<file path="src/rtl/ieee754_pkg.sv">
// rtl/ieee754_pkg.sv - shared constants, fp32 field layout and divider states
package ieee754_pkg;

    localparam int          EXP_BIAS = 127;
    localparam logic [31:0] QNAN     = 32'h7FC00000;
    localparam logic [31:0] POS_INF  = 32'h7F800000;

    typedef struct packed {
        logic        sign;
        logic [7:0]  exp;
        logic [22:0] frac;
    } fp32_t;

    typedef enum logic [1:0] {
        IDLE,
        DIVIDE,
        NORM,
        DONE
    } div_state_t;

endpackage

</file>
<file path="src/rtl/ieee754_classify.sv">
// rtl/ieee754_classify.sv - combinational operand class flags (exponent 0 flushes to zero)
module ieee754_classify
    import ieee754_pkg::*;
(
    input  logic [31:0] op,
    output logic        is_zero,
    output logic        is_inf,
    output logic        is_nan
);

    fp32_t f;
    assign f = op;

    assign is_zero = (f.exp == 8'h00);
    assign is_inf  = (f.exp == 8'hFF) && (f.frac == 23'd0);
    assign is_nan  = (f.exp == 8'hFF) && (f.frac != 23'd0);

endmodule

</file>
<file path="src/rtl/ieee754_divider.sv">
// rtl/ieee754_divider.sv - iterative fp32 divider, one restoring quotient bit per cycle
// Build option: IEEE754_DIV_ROUND_EN selects round-to-nearest-even instead of truncation.
module ieee754_divider
    import ieee754_pkg::*;
(
    input  logic        clk,
    input  logic        reset,
    input  logic        in_valid,
    output logic        in_ready,
    input  logic [31:0] input_a,
    input  logic [31:0] input_b,
    output logic        out_valid,
    input  logic        out_ready,
    output logic [31:0] result
);

    div_state_t        state, state_nxt;
    fp32_t             a, b;
    logic              a_zero, a_inf, a_nan, b_zero, b_inf, b_nan;
    logic              special;
    logic [31:0]       special_res;
    logic              res_sign;

    logic [23:0]       div_m;
    logic [24:0]       rem, rem_diff, rem_sel, rem_nxt;
    logic [25:0]       quo;
    logic [4:0]        cnt;
    logic signed [9:0] exp_q, exp_n, exp_r;
    logic              sign_q;
    logic [31:0]       result_q, norm_res;

    logic              take;
    logic [24:0]       qn;
    logic              guard, sticky, round_inc;
    logic [23:0]       mant_r;

    assign a = input_a;
    assign b = input_b;

    ieee754_classify u_cls_a (.op(input_a), .is_zero(a_zero), .is_inf(a_inf), .is_nan(a_nan));
    ieee754_classify u_cls_b (.op(input_b), .is_zero(b_zero), .is_inf(b_inf), .is_nan(b_nan));

    assign res_sign = a.sign ^ b.sign;
    assign special  = a_zero | a_inf | a_nan | b_zero | b_inf | b_nan;

    always_comb begin
        special_res = {res_sign, 31'd0};
        if (a_nan || b_nan || (a_zero && b_zero) || (a_inf && b_inf))
            special_res = QNAN;
        else if (a_inf || b_zero)
            special_res = {res_sign, POS_INF[30:0]};
    end

    // Restoring step: remainder stays below twice the divisor, so 25 bits suffice.
    assign take     = (rem >= {1'b0, div_m});
    assign rem_diff = rem - {1'b0, div_m};
    assign rem_sel  = take ? rem_diff : rem;
    assign rem_nxt  = rem_sel << 1;

    assign qn     = quo[25] ? quo[24:0] : {quo[23:0], 1'b0};
    assign exp_n  = quo[25] ? exp_q : exp_q - 10'sd1;
    assign guard  = qn[1];
    assign sticky = qn[0] | (|rem);

`ifdef IEEE754_DIV_ROUND_EN
    assign round_inc = guard & (sticky | qn[2]);
`else
    logic unused_round;
    assign unused_round = &{1'b0, guard, sticky};
    assign round_inc    = 1'b0;
`endif

    // A carry out of the significand leaves frac at zero and bumps the exponent.
    assign mant_r = {1'b0, qn[24:2]} + {23'd0, round_inc};
    assign exp_r  = exp_n + (mant_r[23] ? 10'sd1 : 10'sd0);

    always_comb begin
        norm_res = {sign_q, exp_r[7:0], mant_r[22:0]};
        if (exp_r >= 10'sd255)
            norm_res = {sign_q, POS_INF[30:0]};
        else if (exp_r <= 10'sd0)
            norm_res = {sign_q, 31'd0};
    end

    always_comb begin
        state_nxt = state;
        in_ready  = 1'b0;
        out_valid = 1'b0;
        case (state)
            IDLE: begin
                in_ready = 1'b1;
                if (in_valid)
                    state_nxt = special ? DONE : DIVIDE;
            end
            DIVIDE: if (cnt == 5'd25) state_nxt = NORM;
            NORM:   state_nxt = DONE;
            DONE: begin
                out_valid = 1'b1;
                if (out_ready)
                    state_nxt = IDLE;
            end
            default: state_nxt = IDLE;
        endcase
    end

    always_ff @(posedge clk) begin
        if (!reset) begin
            state    <= IDLE;
            quo      <= '0;
            rem      <= '0;
            cnt      <= '0;
            div_m    <= '0;
            exp_q    <= '0;
            sign_q   <= 1'b0;
            result_q <= '0;
        end else begin
            state <= state_nxt;
            case (state)
                IDLE: if (in_valid) begin
                    sign_q <= res_sign;
                    exp_q  <= 10'(a.exp) - 10'(b.exp) + 10'(EXP_BIAS);
                    rem    <= {2'b01, a.frac};
                    div_m  <= {1'b1, b.frac};
                    quo    <= '0;
                    cnt    <= '0;
                    if (special)
                        result_q <= special_res;
                end
                DIVIDE: begin
                    quo <= {quo[24:0], take};
                    rem <= rem_nxt;
                    cnt <= cnt + 5'd1;
                end
                NORM:    result_q <= norm_res;
                default: ;
            endcase
        end
    end

    assign result = result_q;

endmodule

</file>
<file path="config.mk">
export PLATFORM = asap7
export DESIGN_NAME = ieee754_divider
export DESIGN_NICKNAME = d
export VERILOG_FILES = /design/src/rtl/ieee754_pkg.sv /design/src/rtl/ieee754_classify.sv /design/src/rtl/ieee754_divider.sv
export SDC_FILE = /design/constraint.sdc
export NUM_CORES = 1
export LEC_CHECK = 0
export ABC_AREA = 1
export BUFFER_PORTS_ARGS = -buffer_cell BUFx2_ASAP7_75t_R
export CORE_MARGIN = 1
export CORE_UTILIZATION = 45
export CORNER = BC
export DETAILED_ROUTE_END_ITERATION = 8
export GPL_TIMING_DRIVEN = 0
export PLACE_DENSITY = 0.65
export SLEW_MARGIN = 10
export SYNTH_ARGS = -nofsm -noshare
export SYNTH_HDL_FRONTEND = slang
export SYNTH_SLANG_ARGS = --single-unit
</file>
<file path="constraint.sdc">
# times in ps, capacitances in fF
create_clock -name clk -period 465 [get_ports clk]
set_input_delay 116.25 -clock clk [delete_from_list [all_inputs] [get_ports clk]]
set_output_delay 116.25 -clock clk [all_outputs]
set_load 5 [all_outputs]
</file>
==> run metrics, run 1 <==
CTS Sinks 125; Gate power share 0.463; Worst Skew 4.04 ps; die outline height 19.1 µm; hold-fix buffers at CTS 0; Post-synth ARST share 0; CP Data Required Time 516 ps; crit path DAT 389 ps; Pint 0.00110 W; DR vias/cell 6.83; clk buf depth 2; Flop pwr share 0.271; I/O pin count 102; final antenna-violating net count 0; Sw Ratio 0.399; remaining global-route overflow 0; clock power share 0.267; post-cts resize count 0; Critical Path End Type flip-flop; most frequent CP cell MAJx2; num rows 62; core area 285 µm²; RSZ-0062 raised after global routing no; Pleak 95.3 nW; design area 148 µm²; TritonCTS Buffers 17; Die W 19.1 µm; relative slew slack 0.757; H-tree depth 4; total power 0.00184 W; final setup vio count 0; total track usage 0.0937; status completed; drt pass-1 iters 4; die area 364 µm²; filler cell count 1603; drt wl/cell 1.98 µm; Ant. Diodes 0; Mapped Nets 1205; crit start category input pin; Final min period 339 ps; Power Dens Cells 12400 nW/µm²; number of global-route vias before repair 9082; Clock Tree Root BUFx4; sw power 0.000733 W; fin nets 1325; Clk pin slew, worst setup/hold paths 14 ps; max-slew violation count 0; worst-margin pin slew 77.7 ps; Avg Cell Area, Syn 0.116 µm²; Final TNS setup 0 ps; most frequent cells in the layout INVx1 (183), BUFx2 (150), DFFHQNx1 (125); drt drc 0; initial core utilization 0.461; detailed-route via count 9491; max-cap viol count 0; largest net degree at the start of global routing 17; crit-path cells BUFx2 -> INVx1 -> AND2x2 -> MAJx2 -> AO21x1 -> AO22x1 -> MAJx2 -> MAJx2 -> FAx1 -> OR4x1 -> NAND2x1 -> AO21x1 -> AND3x1; Clock Latency Late Sink 63 ps; footprint of the multi-input gates 82.1 µm²; CP Max Fanout 3; PortBufs 101; synthesized netlist cell count 1133; yosys warns 1; Final Hold Fails 0; Tcrit/Tclk final 0.729; first-pass GRT wire length 4360 µm; area delta synth->final 12.9%; Seq cells post-synth 125; most common cell after layout, fill and taps aside INVx1; register area share after synthesis 0.278; CP max stage cell FAx1; share of layout cells above drive strength 1 0.362; Final Util 0.520; Syn Std Cell Area 131 µm²; Initial DRC Count 145; GP Congestion 0.558; Routed Wire Length 2750 µm; dpl hpwl 2210 µm; Post-CTS Setup Repair Bufs 0; Netlist cell types 39; register area 36.5 µm²; max incr delay on CP 42 ps; TritonCTS clock tree done; area post-placement 142 µm²; hold crit path type reg2reg; critical path class in2reg; Worst IR Drop VDD 4.23 mV; Fmax achieved 2950 MHz; ys flop type DFFHQNx1
## power by group through the flow
stage                     logic [W]  registers (W)  clock network [W]
after detailed placement   0.000850       0.000510                  0
after global placement     0.000848       0.000509                  0
final                      0.000850       0.000497           0.000490
after floorplan            0.000755       0.000506                  0
after CTS                  0.000853       0.000498           0.000493
after global routing       0.000886       0.000499           0.000507
## sequential cells by signal (all words and copies together) (netlist names)
name	cells
sign_q	1
result	32
rem	25
cnt	5
exp_q	10
quo	26
div_m	24
state	2
## cells by family (layout without fill, tap and decap cells)
group,count (synthesis),in the layout,synth area share
AO/OA/AOI/OAI,377,377,0.308
adder cells (fa/ha/maj),17,17,0.0192
XOR/XNOR,59,59,0.0723
AND/OR/NAND/NOR,312,312,0.226
flip-flops,125,125,0.278
buffers and inverters,243,376,0.0968
## per-stage QoR
step	cells	setup WS [ps]	hold slack, ps
global placement	1358	61.8	45.4
CTS	1390	127	44.9
finish	1390	126	45.4
floorplan	1133	90.2	44.1
detailed placement	1358	60.2	45.5
global route	1390	121	46.9
## final timing paths
check	start	to	cells past startpoint	slack (ps)
worst max-delay path	input_a[23]	exp_q[9]$_SDFFE_PN0P_	13	126
worst min-delay path	sign_q$_SDFFE_PN0P_	result[31]$_SDFFE_PN0P_	3	45
worst max register to register	rem[16]$_SDFFE_PN0P_	rem[21]$_SDFFE_PN0P_	12	189
worst min register to register	sign_q$_SDFFE_PN0P_	result[31]$_SDFFE_PN0P_	3	45
## critical path, delay by kind of cell
family,cells,cell delay (ps)
adder cells (fa/ha/maj),4,104
AND/OR/NAND/NOR,4,89
AO/OA/AOI/OAI,3,56
buffers and inverters,2,21
## per-layer routing
metal	part of all wire	wire [µm]	track usage
M7	0	0	0
M6	0	0	0
M5	0.032	89	0.0247
M4	0.060	165	0.0190
M3	0.50	1390	0.198
M2	0.40	1110	0.211
## cell type report
class	count	area share
well taps	124	0.0244
repair buffers	101	0.0497
clock buffers	21	0.0299
multi-input cells	765	0.554
plain buffers	56	0.0301
clock inverters	11	0.0105
flip-flops and latches	125	0.246
inverters	187	0.0556
## cells in the mapped netlist (2+ instances only)
| cell | instances | area share |
|---|---|---|
| AO21x1 | 86 | 0.057 |
| AO32x1 | 26 | 0.023 |
| BUFx2 | 48 | 0.027 |
| OR4x1 | 33 | 0.026 |
| NOR2x2 | 5 | 0.0056 |
| OA21x2 | 94 | 0.073 |
| FAx1 | 4 | 0.0062 |
| AND3x1 | 12 | 0.0080 |
| NAND3x1 | 6 | 0.0073 |
| OAI21x1 | 54 | 0.048 |
| OR3x1 | 2 | 0.0013 |
| INVx2 | 4 | 0.0018 |
| DFFHQNx1 | 125 | 0.28 |
| BUFx6f | 4 | 0.0044 |
| NAND3x2 | 2 | 0.0044 |
| XOR2x2 | 38 | 0.046 |
| NAND2x2 | 5 | 0.0056 |
| AOI21x1 | 104 | 0.092 |
| NOR3x1 | 4 | 0.0049 |
| NOR2x1 | 75 | 0.050 |
| XNOR2x2 | 19 | 0.023 |
| OA211x2 | 7 | 0.0062 |
| NAND2x1 | 77 | 0.051 |
| OR2x2 | 3 | 0.0020 |
| BUFx3 | 3 | 0.0020 |
| INVx1 | 183 | 0.061 |
| AND2x2 | 77 | 0.051 |
| AND4x1 | 10 | 0.0078 |
| MAJx2 | 13 | 0.013 |
Power figures use the tool's default switching activity.
==> run 2, diff against run 1 <==
--- a/config.mk
+++ b/config.mk
@@ -5,14 +5,14 @@
 export SDC_FILE = /design/constraint.sdc
 export NUM_CORES = 1
 export LEC_CHECK = 0
-export ABC_AREA = 1
+export ABC_AREA = 0
 export BUFFER_PORTS_ARGS = -buffer_cell BUFx2_ASAP7_75t_R
 export CORE_MARGIN = 1
 export CORE_UTILIZATION = 45
 export CORNER = BC
 export DETAILED_ROUTE_END_ITERATION = 8
 export GPL_TIMING_DRIVEN = 0
-export PLACE_DENSITY = 0.65
+export PLACE_DENSITY = 0.66
 export SLEW_MARGIN = 10
 export SYNTH_ARGS = -nofsm -noshare
 export SYNTH_HDL_FRONTEND = slang
==> constraint.sdc (replaced) <==
# times in ps, capacitances in fF
create_clock -name clk -period 320 [get_ports clk]
set_input_delay 80 -clock clk [delete_from_list [all_inputs] [get_ports clk]]
set_output_delay 80 -clock clk [all_outputs]
set_load 5 [all_outputs]
==> run 2 against run 1 <==
Against the previous run: power is 54% higher; cell count is 11% lower; largest cell class unchanged; first-iteration DRC count is 100% higher; critical endpoint unchanged.
==> run metrics, run 2 <==
Final min period 315 ps; Clk pin slew, worst setup/hold paths 13 ps; most area-hungry cell type in the Yosys netlist DFFHQNx1; Flop pwr share 0.266; die area 338 µm²; final antenna-violating net count 0; most common cell after layout, fill and taps aside BUFx2; Worst Skew 6.10 ps; ys flop type DFFHQNx1; GP Congestion 0.590; relative slew slack 0.829; crit start category input pin; Final Hold Fails 0; H-tree depth 4; area delta synth->final 15.0%; Initial DRC Count 291; Worst setup startpoint input_a[23]; Worst IR Drop VDD 6.77 mV; max reg flops 32; Power Dens Cells 20400 nW/µm²; Clock Latency Late Sink 66 ps; area post-placement 132 µm²; Synth top area share 0.302; crit path DAT 368 ps; CP Max Fanout 3; dpl hpwl 2180 µm; detailed-route via count 9418; r2r endpoint rem[15]$_SDFFE_PN0P_; sw power 0.00100 W; Pleak 93.5 nW; Post-synth top cells DFFHQNx1 (125), INVx1 (125), OA211x2 (98), NAND2x1 (69), AND2x2 (66); hold-fix buffers at CTS 0; RSZ-0062 raised after global routing no; Avg Cell Area, Syn 0.124 µm²; most frequent cells in the layout BUFx2 (155), INVx1 (123), DFFHQNx1 (123); PortBufs 101; Fmax achieved 3180 MHz; share of layout cells above drive strength 1 0.475; CTS Sinks 125; Netlist cell types 41; Gate power share 0.473; Seq cells post-synth 125; CP Data Required Time 373 ps; fin nets 1173; DRT M2 WL 1140 µm; DR WL M4 267 µm; number of global-route vias before repair 8597; final setup margin 5.05 ps; Syn Std Cell Area 121 µm²; core area 264 µm²; clk buf depth 2; remaining global-route overflow 0; top cells by area, synth DFFHQNx1 (30%), OA211x2 (9.5%), XNOR2x2 (6.4%), NAND2x1 (5.0%), AND2x2 (4.8%); worst reg2reg path startpoint rem[5]$_SDFFE_PN0P_; hold crit path type in2reg; Hold Path End div_m[8]$_SDFFE_PN0P_; Ant. Diodes 0; max-slew violation count 0; drt wl/cell 2.30 µm; worst-margin pin slew 54.8 ps; TritonCTS clock tree done; Die W 18.4 µm; max layer used M5; hold-critical path depth 2; num rows 60; DR vias/cell 7.63; Tcrit/Tclk final 0.984; M3 WL post-DR 1350 µm; Post-synth ARST share 0; first-pass GRT wire length 4370 µm; filler cell count 1414; Mapped Nets 1048; Pint 0.00183 W; drt pass-1 iters 4; Clock Tree Root BUFx4; initial core utilization 0.457; Hold Startpoint input_b[8]; largest net degree at the start of global routing 17; final setup vio count 0; register area share after synthesis 0.302; clock power share 0.261; total power 0.00283 W; TritonCTS Buffers 17; design area 139 µm²; die outline height 18.4 µm; FF-to-FF setup slack 8 ps; critical path class in2reg; Routed Wire Length 2830 µm; total track usage 0.0998; I/O pin count 102; synthesized netlist cell count 976; pre-CTS setup slack -72.1 ps; Critical Path End Type flip-flop; status completed; worst-case reg-to-reg path depth 11; yosys warns 1; drt drc 0; Sw Ratio 0.354; max-cap viol count 0
==> run 2: final cells by class <==
cell class                      count  area (µm²)  share of cell area
Multi-Input combinational cell    666        74.3               0.535
Sequential cell                   125        36.5               0.263
Timing Repair Buffer              106        7.80              0.0562
Inverter                          126        5.64              0.0406
Buffer                             59        4.55              0.0328
Clock buffer                       21        4.48              0.0322
Tap cell                          120        3.50              0.0252
Clock inverter                     11        2.14              0.0154
==> run 2: power groups by stage <==
stage | clock network, W | logic (W) | registers, W
2_1_floorplan | 0 | 0.00116 | 0.000764
4_1_cts | 0.000741 | 0.00133 | 0.000753
5_1_grt | 0.000759 | 0.00138 | 0.000757
3_3_place_gp | 0 | 0.00132 | 0.000772
3_5_place_dp | 0 | 0.00132 | 0.000772
6_report | 0.000738 | 0.00134 | 0.000753
==> run 2: metal layers <==
layer	GRT usage	up-vias
M4	0.0261	80
M2	0.240	5094
M6	0	0
M7	0	-
M1	-	3654
M3	0.198	590
M5	0.0221	0
==> run 2: metrics by stage <==
stage / std cells / TNS, ps / hold slack (ps) / util
6_report: 1234 / 0 / 38.2 / 0.526
5_1_grt: 1234 / 0 / 35.0 / 0.526
4_1_cts: 1234 / 0 / 35.6 / 0.525
3_5_place_dp: 1197 / -315 / 44.3 / 0.499
3_3_place_gp: 1197 / -296 / 44.2 / 0.499
2_1_floorplan: 976 / -77.4 / 42.4 / -
==> run 2: how the worst max path moves through the flow <==
stage / endpoint / slack (ps) / cells after the start
finish: exp_q[9]$_SDFFE_PN0P_ / 5 / 15
global route: rem[15]$_SDFFE_PN0P_ / 0.03 / 11
CTS: exp_q[9]$_SDFFE_PN0P_ / 2 / 15
detailed placement: exp_q[9]$_SDFFE_PN0P_ / -72 / 14
global placement: exp_q[9]$_SDFFE_PN0P_ / -69 / 14
floorplan: exp_q[9]$_SDFFE_PN0P_ / -33 / 14
==> run 2: kinds of logic after synthesis <==
group	after synthesis	share of synthesized area
buf+inv	185	0.0834
xor+xnor	74	0.0996
compound gates	278	0.269
fa+ha+maj	18	0.0220
simple gates	296	0.224
flops	125	0.302
==> run 2: repair_timing <==
action | 4_1_cts | 5_1_grt
setup buffers | 5 | 0
hold endpoints to repair | 0 | 0
endpoints found under the setup margin | 2 | 21
gates resized for setup | 0 | 2
pin swaps | 3 | 2
==> run 2: critical path, cell delays in order <==
cell,delay (ps)
BUFx2,19
INVx8,6
OA211x2,26
AOI21x1,12
MAJx2,18
AO21x1,13
OAI21x1,14
MAJx2,23
MAJx2,21
FAx1,46
OR2x2,24
MAJx2,21
NOR2x1,7
OR3x1,15
OA211x2,20
==> run 3, diff against run 2 <==
--- a/config.mk
+++ b/config.mk
@@ -6,7 +6,7 @@
 export NUM_CORES = 1
 export LEC_CHECK = 0
 export ABC_AREA = 0
-export BUFFER_PORTS_ARGS = -buffer_cell BUFx2_ASAP7_75t_R
+export BUFFER_PORTS_ARGS = -buffer_cell BUFx4_ASAP7_75t_R
 export CORE_MARGIN = 1
 export CORE_UTILIZATION = 45
 export CORNER = BC
@@ -16,4 +16,6 @@
 export SLEW_MARGIN = 10
 export SYNTH_ARGS = -nofsm -noshare
 export SYNTH_HDL_FRONTEND = slang
+export SYNTH_HIERARCHICAL = 1
+export SYNTH_MINIMUM_KEEP_SIZE = 0
 export SYNTH_SLANG_ARGS = --single-unit
==> run 3 against run 2 <==
Against the previous run: global-route usage up 0.43 points; power is 3.0% lower; clock power up 0.7%; wire length rose by 4.8%; critical path depth shrank 3; setup slack improved by 7.5 ps; count of clock-buffer cells in the layout is 2 higher; die area rose by 2.3%; combinational power decreased by 6%; sequential power down 1%; critical path type is now reg2reg; largest power group unchanged; highest routed layer unchanged.
==> run metrics, run 3 <==
number of global-route vias before repair 8672; Fmax achieved 3250 MHz; CP max stage cell DFFHQNx1; Netlist cell types 44; synthesized netlist cell count 1003; remaining global-route overflow 0; register area 36.5 µm²; Clk pin slew, worst setup/hold paths 12 ps; ys flop type DFFHQNx1; clk buf depth 2; CTS Sinks 125; Mapped Nets 1075; TritonCTS clock tree done; crit-path cells INVx1 -> AND2x2 -> FAx1 -> MAJx2 -> MAJx2 -> AO21x1 -> AO21x1 -> OR3x1 -> OA211x2 -> XNOR2x1 -> AO221x1 -> OA211x2; Critical Path End Type flip-flop; yosys warns 34; die area 346 µm²; pre-CTS setup slack -48.5 ps; status completed; detailed-route via count 9629; crit path DAT 366 ps; Power Dens Cells 19100 nW/µm²; total track usage 0.104; CP delay by family, top compound AO/OA/AOI/OAI gates; RSZ-0062 raised after global routing no; Initial DRC Count 248; Crit path buffers/inverters 1; GP Congestion 0.575; die outline height 18.6 µm; Routed Wire Length 2970 µm; I/O pin count 102; PortBufs 100; hold-fix buffers at CTS 0; CP Data Required Time 378 ps; Ant. Diodes 0; footprint of the multi-input gates 77.2 µm²; total power 0.00275 W; drt pass-1 iters 4; Clock Tree Root BUFx4; Seq cells post-synth 125; most area-hungry cell type in the Yosys netlist DFFHQNx1; Final Hold Fails 0; drt drc 0; Worst IR Drop VDD 7.88 mV; Syn Std Cell Area 124 µm²; max layer used M5; relative slew slack 0.745; max-cap viol count 0; Final min period 307 ps; final antenna-violating net count 0; DR vias/cell 7.67; register area share after synthesis 0.294; most frequent cells in the layout INVx1 (127), DFFHQNx1 (125), BUFx4 (101); H-tree depth 4; largest net degree at the start of global routing 17; Worst Skew 3.81 ps; M3 WL post-DR 1460 µm; Avg Cell Area, Syn 0.124 µm²; area delta synth->final 15.9%; final non-filler cell total 1256; final setup margin 12.5 ps; core area 272 µm²; drt wl/cell 2.36 µm; Clock Latency Late Sink 62 ps; Post-synth top cells INVx1 (128), DFFHQNx1 (125), OA211x2 (84), AND2x2 (73), XNOR2x2 (61); max-slew violation count 0; max incr delay on CP 38 ps; Final Util 0.528; share of layout cells above drive strength 1 0.480; hold crit path type in2reg; final setup vio count 0; Pleak 98.7 nW; top-count cell post-synth INVx1; fin nets 1194; crit start category flip-flop; top cells by area, synth DFFHQNx1 (29%), OA211x2 (7.9%), XNOR2x2 (7.9%), AND2x2 (5.2%), OA21x2 (4.6%); worst-margin pin slew 81.5 ps; Post-CTS Setup Repair Bufs 0; filler cell count 1481; Die W 18.6 µm; post-cts resize count 0; most common cell after layout, fill and taps aside INVx1; DR WL M4 321 µm; Final TNS setup 0 ps; Tcrit/Tclk final 0.961; DRT M2 WL 1120 µm; critical path class reg2reg; Synth top area share 0.294; num rows 61; TritonCTS Buffers 17; CP Max Fanout 6; max reg flops 32; Post-synth ARST share 0; first-pass GRT wire length 4520 µm; dpl hpwl 2300 µm; dpl cells 1225; initial core utilization 0.455
run 3: cell count changes after synthesis, sizes merged, moves of 7 or more:
| cell | delta |
|---|---|
| OA211 | -14 |
| AND3 | -10 |
| AOI21 | +10 |
| NAND2 | -10 |
| OR2 | +10 |
| AND2 | +8 |
| XNOR2 | +8 |
| OA21 | +7 |
run 3: metal layers:
| layer | global-route usage | vias up |
|---|---|---|
| M1 | - | 3725 |
| M2 | 0.239 | 5284 |
| M3 | 0.215 | 554 |
| M4 | 0.0309 | 66 |
| M5 | 0.0201 | 0 |
| M6 | 0 | 0 |
| M7 | 0 | - |
run 3: stage by stage:
stage	instance area [µm²]	hold WS [ps]
final	144	43.7
after global routing	144	40.7
after CTS	144	42.1
after detailed placement	138	47.0
after global placement	138	47.0
after floorplan	124	44.7
run 3: area by class of cell:
class,count,area share
clock buffers,23,0.0349
repair buffers,100,0.0710
flip-flops and latches,125,0.254
well taps,122,0.0248
clock inverters,8,0.00558
inverters,128,0.0397
multi-input cells,689,0.537
plain buffers,61,0.0332
run 3: path summary, 6_finish.rpt:
path / startpoint / depth (start not counted) / slack (ps) / end
worst min-delay path: input_b[17] / 2 / 44 / div_m[17]$_SDFFE_PN0P_
worst max register to register: div_m[0]$_SDFFE_PN0P_ / 12 / 13 / rem[15]$_SDFFE_PN0P_
worst min register to register: quo[23]$_SDFFE_PN0P_ / 2 / 47 / quo[24]$_SDFFE_PN0P_
worst max-delay path: div_m[0]$_SDFFE_PN0P_ / 12 / 13 / rem[15]$_SDFFE_PN0P_
run 3: kinds of logic after synthesis:
group                    share of synthesized area
flip-flops                                   0.294
AND/OR/NAND/NOR                              0.219
buffers and inverters                       0.0836
adder cells (fa/ha/maj)                     0.0214
AO/OA/AOI/OAI                                0.280
XOR/XNOR                                     0.102
run 3: where the power goes:
group | switching (W) | internal [W] | leakage (nW)
registers | 0.0000669 | 0.000676 | 20.4
clock network | 0.000281 | 0.000463 | 5.48
logic | 0.000572 | 0.000688 | 72.9
run 3: worst reg2reg max path, stage delays in order (launching register included):
cell and delay (ps):
DFFHQNx1 38, INVx1 13, AND2x2 17, FAx1 19
MAJx2 26, MAJx2 22, AO21x1 23, AO21x1 32
OR3x1 25, OA211x2 27, XNOR2x1 15, AO221x1 21
OA211x2 26
